$ cat config.mk
export PLATFORM = asap7
export DESIGN_NAME = uart_cmd_ctrl
export DESIGN_NICKNAME = d
export VERILOG_FILES = /design/src/rtl/uart_cmd_ctrl_pkg.sv /design/src/rtl/cmd_payload_buf.sv /design/src/rtl/uart_cmd_ctrl.sv
export SDC_FILE = /design/constraint.sdc
export NUM_CORES = 1
export LEC_CHECK = 0
export BUFFER_PORTS_ARGS = -buffer_cell BUFx2_ASAP7_75t_R
export CORE_MARGIN = 1
export CORE_UTILIZATION = 30
export CORNER = TC
export CTS_BUF_LIST = BUFx8_ASAP7_75t_R
export CTS_CLUSTER_SIZE = 16
export DETAILED_ROUTE_END_ITERATION = 10
export GPL_TIMING_DRIVEN = 0
export PLACE_DENSITY = 0.51
export SKIP_LAST_GASP = 1
export SYNTH_ARGS = -nofsm -noshare
export SYNTH_HDL_FRONTEND = slang
export SYNTH_SLANG_ARGS = --single-unit
export TNS_END_PERCENT = 30
$ cat constraint.sdc
# times in ps, capacitances in fF
create_clock -name CLK -period 570 [get_ports CLK]
set_clock_uncertainty 15 [all_clocks]
set_input_delay 57 -clock CLK [delete_from_list [all_inputs] [get_ports CLK]]
set_output_delay 57 -clock CLK [all_outputs]
set_load 1 [all_outputs]
$ cat src/rtl/uart_cmd_ctrl_pkg.sv
// uart_cmd_ctrl_pkg: shared FSM states, rejection codes and default frame marker
package uart_cmd_ctrl_pkg;
  typedef enum logic [2:0] {S_IDLE, S_ADDR, S_LEN, S_PAYLOAD, S_CSUM, S_COMMIT} state_e;
  localparam logic [1:0] ERR_NONE = 2'd0;
  localparam logic [1:0] ERR_LEN = 2'd1;
  localparam logic [1:0] ERR_CSUM = 2'd2;
  localparam logic [1:0] ERR_TIMEOUT = 2'd3;
  localparam logic [7:0] SYNC_DEFAULT = 8'hA5;
endpackage

$ cat src/rtl/cmd_payload_buf.sv
// cmd_payload_buf: payload byte store, one write and one asynchronous read port
module cmd_payload_buf #(
  parameter int DEPTH = 16,
  parameter int AW = 4
) (
  input  logic          clk_i,
  input  logic          we_i,
  input  logic [AW-1:0] waddr_i,
  input  logic [7:0]    wdata_i,
  input  logic [AW-1:0] raddr_i,
  output logic [7:0]    rdata_o
);
  logic [7:0] mem_q [DEPTH];
  always_ff @(posedge clk_i) if (we_i) mem_q[waddr_i] <= wdata_i;
  assign rdata_o = mem_q[raddr_i];
endmodule

$ cat src/rtl/uart_cmd_ctrl.sv
// uart_cmd_ctrl: parses checksummed write frames from the UART and commits them to a register port
module uart_cmd_ctrl
  import uart_cmd_ctrl_pkg::*;
#(
  parameter int         MAX_LEN = 16,
  parameter logic [7:0] SYNC_BYTE = SYNC_DEFAULT,
  parameter int         TIMEOUT_CYC = 104166
) (
  input  logic       CLK,
  input  logic       RST,
  input  logic       RX_VALID,
  input  logic [7:0] RX_DATA,
  output logic       WR_EN,
  output logic [7:0] WR_ADDR,
  output logic [7:0] WR_DATA,
  input  logic       WR_READY,
  output logic       CMD_OK,
  output logic       CMD_ERR,
  output logic [1:0] ERR_CODE,
  output logic       BUSY,
  output logic       DROP
);
  localparam int LW = $clog2(MAX_LEN + 1);
  localparam int AW = $clog2(MAX_LEN);
  localparam int TW = $clog2(TIMEOUT_CYC);
  state_e         state_q, state_d;
  logic [7:0]     base_q, base_d, sum_q, sum_d, buf_rd;
  logic [LW-1:0]  len_q, len_d, idx_q, idx_d;
  logic [TW-1:0]  cnt_q, cnt_d;
  logic           ok_q, ok_d, err_q, err_d, drop_q, drop_d, buf_we, in_frame, timeout;
  logic [1:0]     code_q, code_d;
  cmd_payload_buf #(.DEPTH(MAX_LEN), .AW(AW)) u_buf (
    .clk_i  (CLK),
    .we_i   (buf_we),
    .waddr_i(idx_q[AW-1:0]),
    .wdata_i(RX_DATA),
    .raddr_i(idx_q[AW-1:0]),
    .rdata_o(buf_rd)
  );
  always_comb begin
    state_d = state_q;
    base_d = base_q;
    len_d = len_q;
    idx_d = idx_q;
    sum_d = sum_q;
    cnt_d = '0;
    ok_d = 1'b0;
    err_d = 1'b0;
    code_d = code_q;
    drop_d = 1'b0;
    buf_we = 1'b0;
    in_frame = state_q inside {S_ADDR, S_LEN, S_PAYLOAD, S_CSUM};
    timeout = !RX_VALID && cnt_q == TW'(TIMEOUT_CYC - 1);
    case (state_q)
      S_IDLE: if (RX_VALID && RX_DATA == SYNC_BYTE) state_d = S_ADDR;
      S_ADDR: if (RX_VALID) begin
        base_d = RX_DATA;
        sum_d = RX_DATA;
        state_d = S_LEN;
      end
      S_LEN: if (RX_VALID) begin
        if (RX_DATA == 8'd0 || RX_DATA > 8'(MAX_LEN)) begin
          err_d = 1'b1;
          code_d = ERR_LEN;
          state_d = S_IDLE;
        end else begin
          len_d = RX_DATA[LW-1:0];
          sum_d = sum_q + RX_DATA;
          idx_d = '0;
          state_d = S_PAYLOAD;
        end
      end
      S_PAYLOAD: if (RX_VALID) begin
        buf_we = 1'b1;
        sum_d = sum_q + RX_DATA;
        idx_d = idx_q + 1'b1;
        if (idx_d == len_q) state_d = S_CSUM;
      end
      S_CSUM: if (RX_VALID) begin
        if (8'(sum_q + RX_DATA) == 8'h00) begin
          idx_d = '0;
          state_d = S_COMMIT;
        end else begin
          err_d = 1'b1;
          code_d = ERR_CSUM;
          state_d = S_IDLE;
        end
      end
      S_COMMIT: begin
        drop_d = RX_VALID;
        if (WR_READY) begin
          idx_d = idx_q + 1'b1;
          if (idx_d == len_q) begin
            ok_d = 1'b1;
            state_d = S_IDLE;
          end
        end
      end
      default: state_d = S_IDLE;
    endcase
    // a byte arriving on the expiry cycle wins, and expiry returns the counter to 0
    if (in_frame) begin
      cnt_d = (RX_VALID || timeout) ? '0 : cnt_q + 1'b1;
      if (timeout) begin
        err_d = 1'b1;
        code_d = ERR_TIMEOUT;
        state_d = S_IDLE;
      end
    end
  end
  always_ff @(posedge CLK) begin
    if (RST) begin
      state_q <= S_IDLE;
      base_q <= '0;
      len_q <= '0;
      idx_q <= '0;
      sum_q <= '0;
      cnt_q <= '0;
      ok_q <= 1'b0;
      err_q <= 1'b0;
      code_q <= ERR_NONE;
      drop_q <= 1'b0;
    end else begin
      state_q <= state_d;
      base_q <= base_d;
      len_q <= len_d;
      idx_q <= idx_d;
      sum_q <= sum_d;
      cnt_q <= cnt_d;
      ok_q <= ok_d;
      err_q <= err_d;
      code_q <= code_d;
      drop_q <= drop_d;
    end
  end
  assign WR_EN = state_q == S_COMMIT;
  assign WR_ADDR = WR_EN ? base_q + 8'(idx_q) : 8'h00;
  assign WR_DATA = WR_EN ? buf_rd : 8'h00;
  assign CMD_OK = ok_q;
  assign CMD_ERR = err_q;
  assign ERR_CODE = code_q;
  assign BUSY = state_q != S_IDLE;
  assign DROP = drop_q;
endmodule

==> results.yml, run 1 <==
logic_synthesis:
  synth-main-ff-cell: "DFFHQNx1"
  synthSimpleGateAreaFrac_pct: 24.7
  yosys-top-cells-count: "DFFHQNx1, AO21x1, NAND2x1, NOR2x1, INVx1"
  synth_area_per_cell_um2: 0.124
  yosys_register_bits: 183
  synth-compound-area-share_pct: 25.3
  synth_area_leader_cell: "DFFHQNx1"
  yosys.area.top_type_share_pct: 39.0
  synth_cells: 1099
  synth.most_common_cell: "DFFHQNx1"
  synth-xor-area-share_pct: 2.93
  ys_warn_count: 1
  yosysUniqueCellTypes: 33
  syn_nets: 1116
  synthesis.area_um2: 137
  seq_area_frac_synth_pct: 39.0
  synth_area_leaders: "DFFHQNx1, AO21x1, NAND2x1"
  synth_fa_ha_area_share_pct: 1.03
  synth_comb_area_leader: "compound AO/OA/AOI/OAI gates"
  synth-async-reset-ratio_pct: 0
route:
  first_pass_iters: 4
  via_per_inst: 7.22
  route.detailed.drc: 0
  routed_wl_um: 3290
  wl_m4_um: 194
  wl_m2_um: 1470
  avgRoutedWirePerCell_um: 2.50
  m3_length_um: 1570
  drtIter0Drc: 246
  vias: 9512
  antenna_left: 0
clocking:
  cts_root_buffer: "BUFx8"
  clk_path_buf_depth: 2
  tritoncts: "done"
  cts_inserted_buffers: 17
  cts.sinks: 183
  path_clk_slew_ps: 18
  cts_resized: 0
  post-cts-setup-buffers: 0
  htreeDepth: 4
  clk_latency_ps: 69
  holdBufCountCts: 1
cells_and_area:
  nFillCells: 2124
  syn2layout_area_growth_pct: 8.84
  finalNonFillerCells: 1318
  fin_nets: 1167
  n_antenna_cell: 0
  drive_gt1_share_pct: 33.5
setup_path:
  cp.arrival_ps: 572
  crit_required_ps: 612
  cp-start-kind: "primary input"
  worstSetupPathType: "in2reg"
  cp-end-kind: "flop"
  path_max_fanout: 10
timing:
  drv_slew: 0
  setup_viol: 0
  rsz0062_at_grt: "no"
  fmax_mhz: 1890
  period_needed_ps: 530
  tightestPinTransition_ps: 104
  slew_headroom_pct: 67.6
  post-route-period-util_pct: 92.9
  hold_viol: 0
grt:
  grt_max_degree: 17
  grt_pass1_wl_um: 4900
  grt_overflow: 0
  grt.total_usage_pct: 7.51
  first_global_vias: 8506
hold_path:
  hp-class: "in2reg"
die:
  die_area_um2: 545
  io_pins: 35
  chipHeight_um: 23.4
  start_util_pct: 30.5
  core-area_um2: 448
  fp-row-count: 78
  die_w_um: 23.4
power:
  pwr_density_cell_nw_per_um2: 4620
  peakVddDrop_uv: 1730
  power.leakage_uw: 0.155
  finalPower_uw: 688
placed_design:
  dp.cells: 1286
  io_buffers: 31
  dp_hpwl_um: 2380
  place_congestion: 0.564
job:
  cap_violations: 0
status:
  status: "complete, no violations"
metal layers:
layer	track usage (%)	up-vias	part of all wire, %
M5	1.75	0	1.7
M6	0	0	0
M1	-	3799	-
M2	18.1	5314	45
M3	14.6	351	48
M7	0	-	0
M4	2.08	48	5.9
power breakdown:
group	switching, µW	internal [µW]
logic	14.8	6.64
clock network	144	144
registers	0.0387	378
total	159	529
sequential cells by signal (all words and copies together) (netlist names), named ones only:
| name | count |
|---|---|
| u_buf.mem_q | 128 |
| cnt_q | 17 |
| base_q | 8 |
| sum_q | 8 |
| idx_q | 5 |
| len_q | 5 |
| state_q | 3 |
| ERR_CODE | 2 |
| CMD_ERR | 1 |
| CMD_OK | 1 |
| DROP | 1 |
cell type report:
cell class	count	area, µm²	area share (%)
Buffer	76	5.57	3.74
Clock buffer	23	4.02	2.70
Clock inverter	8	1.18	0.793
Inverter	90	3.95	2.65
Multi-Input combinational cell	750	73.9	49.6
Sequential cell	183	53.4	35.9
Tap cell	156	4.55	3.06
Timing Repair Buffer	32	2.33	1.57
metrics by stage:
stage | area [µm²] | setup TNS, ps | hold slack (ps) | utilization, % | setup WS (ps)
6_report | 149 | 0 | 4.14 | 33.2 | 40.5
5_1_grt | 149 | 0 | 0.741 | 33.2 | 28.0
3_3_place_gp | 144 | -171 | 49.9 | 32.0 | -27.4
2_1_floorplan | 137 | 0 | 44.1 | - | 67.7
4_1_cts | 149 | 0 | 0.194 | 33.2 | 42.4
3_5_place_dp | 144 | -190 | 50.1 | 32.0 | -28.1
cell usage in the layout, fill, tap and decap left out, types with 9 or more instances in the layout:
cell type | Yosys | final
BUFx8 | 0 | 23
XNOR2x2 | 16 | 16
AND2x2 | 70 | 70
OA21x2 | 66 | 66
BUFx2 | 74 | 106
NOR2x1 | 95 | 95
AND3x1 | 42 | 42
DFFHQNx1 | 183 | 183
OA211x2 | 73 | 73
AO21x1 | 151 | 151
OAI21x1 | 24 | 24
XOR2x2 | 9 | 9
NAND2x1 | 107 | 107
OR2x2 | 10 | 10
OR3x1 | 32 | 32
INVx1 | 89 | 90
worst paths after layout:
check | end | slack (ps) | cells after the start | start
max | flop | 40 | 13 | RX_DATA[0]
min | ERR_CODE[1] | 4 | 2 | RST
max reg2reg | flop | 64 | 11 | sum_q[0]
min reg2reg | u_buf.mem_q[13][4] | 50 | 2 | u_buf.mem_q[13][4]
logic make-up after synthesis:
logic type / Yosys count
adders and majority gates: 8
xor gates and xnor gates: 25
and+or+nand+nor: 379
buffers and inverters: 166
AOI/OAI and AO/OA: 338
DFF: 183
critical path: stages:
cell	delay, ps
BUFx2	25
BUFx2	38
BUFx2	45
AND2x2	34
FAx1	51
INVx1	27
MAJx2	36
MAJx2	37
XNOR2x2	30
OR5x1	51
OR4x1	62
AO21x1	39
AO22x1	34
(Power assumes the default switching activity.)
==> run 2, diff against run 1 <==
--- a/config.mk
+++ b/config.mk
@@ -6,14 +6,17 @@
 export NUM_CORES = 1
 export LEC_CHECK = 0
 export BUFFER_PORTS_ARGS = -buffer_cell BUFx2_ASAP7_75t_R
+export CORE_ASPECT_RATIO = 0.9
 export CORE_MARGIN = 1
 export CORE_UTILIZATION = 30
 export CORNER = TC
 export CTS_BUF_LIST = BUFx8_ASAP7_75t_R
+export CTS_CLUSTER_DIAMETER = 5
 export CTS_CLUSTER_SIZE = 16
 export DETAILED_ROUTE_END_ITERATION = 10
 export GPL_TIMING_DRIVEN = 0
 export PLACE_DENSITY = 0.51
+export REMOVE_ABC_BUFFERS = 1
 export SKIP_LAST_GASP = 1
 export SYNTH_ARGS = -nofsm -noshare
 export SYNTH_HDL_FRONTEND = slang
==> run 2 against run 1 <==
Effect of this change: maximum frequency fell by 2.7%; worst hold slack improved by 6.0 ps; largest power group unchanged; critical path depth is 7 lower; register-to-register slack gained 2 ps; final area fell by 3.8%; first-iteration DRC count down 11%.
==> results.yml, run 2 (synthesis gave the netlist of run 1 again) <==
power:
  power.leakage_uw: 0.148
  p_switching_uw: 150
  seqPwrFrac_pct: 57.6
  power.share.clock_pct: 39.7
  peakVddDrop_uv: 1430
  switching_share_pct: 22.8
  pwr_density_cell_nw_per_um2: 4600
  internal_power_uw: 508
  combinationalPowerShare_pct: 2.8
setup_path:
  cp_slowest_stage_delay_ps: 122
  r2r_cells: 11
  cp-start-kind: "flop"
  worst_r2r_endpoint: "ERR_CODE[0]"
  path_common_cell: "OA211x2"
  r2r_start: "sum_q[0]"
  reg2reg_slack_ps: 66
  cp_slowest_cell: "DFFHQNx2"
  cp-end-kind: "output port"
  cpLargestDelayFamily: "compound AO/OA/AOI/OAI gates"
  worstSetupPathType: "reg2out"
  crit_chain: "INVx3 -> OA211x2 -> OR3x1 -> OA211x2 -> OA21x2 -> BUFx2"
  crit_required_ps: 498
  crit_buf_inv: 2
  path_max_fanout: 34
  cp.arrival_ps: 472
route:
  routed_wl_um: 2900
  route.detailed.drc: 0
  avgRoutedWirePerCell_um: 2.34
  via_per_inst: 7.36
  drtIter0Drc: 219
  first_pass_iters: 4
  vias: 9124
  antenna_left: 0
cells_and_area:
  final_common_cell: "DFFHQNx1"
  biggestRegsByFlops: "u_buf.mem_q: 128 flops, cnt_q: 17 flops"
  top_register: "u_buf.mem_q"
  finalInstanceArea_um2: 143
  nFillCells: 2131
  most-common-layout-cells: "DFFHQNx1, AO21x1, NAND2x1"
  final_core_util_pct: 31.9
  fin_nets: 1097
  drive_gt1_share_pct: 29.5
  largest_reg_flops: 128
  syn2layout_area_growth_pct: 4.69
  n_antenna_cell: 0
grt:
  top_usage_layer: "M2"
  first_global_vias: 8336
  grt.total_usage_pct: 6.63
  grt_use_m4_pct: 1.90
  grt_overflow: 0
  grt_pass1_wl_um: 4470
  grt_max_degree: 46
  gr-usage-m3_pct: 12.6
  grt_use_m2_pct: 16.1
clocking:
  cts_root_buffer: "BUFx8"
  cts_inserted_buffers: 17
  htreeDepth: 4
  clk_path_buf_depth: 2
  tritoncts: "done"
  clk_latency_ps: 71
  cts.sinks: 183
  path_clk_slew_ps: 19
  post-cts-setup-buffers: 0
placed_design:
  placed_area_um2: 139
  io_buffers: 34
  place_congestion: 0.541
  dp_hpwl_um: 1820
die:
  io_pins: 35
  die_area_um2: 545
  chipHeight_um: 22.3
  start_util_pct: 30.5
  fp-row-count: 74
  core-area_um2: 449
  die_w_um: 24.5
job:
  cap_violations: 0
hold_path:
  whs_endpoint: "CMD_OK"
  hp-start: "WR_READY"
  hp-class: "in2reg"
  hold_depth: 3
timing:
  period_needed_ps: 544
  fmax_mhz: 1840
  hold_viol: 0
  setup_viol: 0
  slew_headroom_pct: 45.7
  rsz0062_at_grt: "yes"
  post-route-period-util_pct: 95.5
  drv_slew: 0
  tightestPinTransition_ps: 174
status:
  status: "complete, no violations"
==> run 2: changes by cell type in the layout (fill, tap and decap cells not counted), sizes merged <==
| cell | before | now |
|---|---|---|
| CKINVDC | 2 | 0 |
| INV | 96 | 100 |
| BUF | 131 | 58 |
==> run 2: repair_timing <==
item	CTS	global route
hold buffers	2	0
pin swaps	0	0
resized for setup	3	2
hold endpoints to repair	2	0
endpoints found under the setup margin	8	7
==> run 2: worst reg2reg max path: stages (launching register included) <==
cell and delay, ps:
DFFHQNx1 71, INVx1 18, AND2x2 25, FAx1 52, INVx1 29, MAJx2 37, MAJx2 38, XNOR2x2 31
OR5x1 51, OR4x1 61, NAND3x1 36, AND3x1 29
==> run 2: worst max-delay path by stage <==
stage | from | to | slack [ps] | cells past startpoint
2_1_floorplan | flop | WR_DATA[0] | -181 | 6
3_3_place_gp | flop | WR_DATA[4] | -448 | 7
3_5_place_dp | flop | WR_DATA[6] | -96 | 6
4_1_cts | flop | WR_DATA[2] | 5 | 7
5_1_grt | flop | WR_DATA[6] | -2 | 6
6_report | flop | WR_DATA[6] | 26 | 6
==> run 2: cell type report <==
class / instances / area [µm²] / area share [%]
inverter: 90 / 3.99 / 2.79
timing repair buffer: 38 / 3.38 / 2.36
tap: 148 / 4.32 / 3.01
sequential: 183 / 53.4 / 37.3
clock buffer: 20 / 3.50 / 2.44
clock inverter: 10 / 0.685 / 0.479
multi-input combinational: 750 / 73.9 / 51.6
==> run 2: power by group through the flow <==
stage	Sequential (µW)	Combinational [µW]	Clock, µW
after floorplan	393	7.99	0
after global placement	393	18.3	0
after detailed placement	393	18.4	0
after CTS	379	18.6	267
after global routing	378	19.5	277
final	379	18.2	261
==> run 2: per-stage QoR <==
step	total power (µW)	instances	worst slack, ps	hold WS, ps	TNS (ps)
global route	675	1239	-1.62	5.74	-3.19
CTS	664	1239	5.20	9.21	0
global placement	411	1205	-448	49.8	-3223
detailed placement	411	1207	-95.8	50.0	-722
floorplan	401	1023	-181	36.7	-1257
finish	658	1239	25.8	10.1	0
==> run 2: per-layer routing <==
| metal | share of wire (%) | wire length, µm |
|---|---|---|
| M2 | 46 | 1320 |
| M3 | 47 | 1370 |
| M4 | 5.0 | 145 |
| M5 | 2.1 | 60 |
| M6 | 0 | 0 |
| M7 | 0 | 0 |
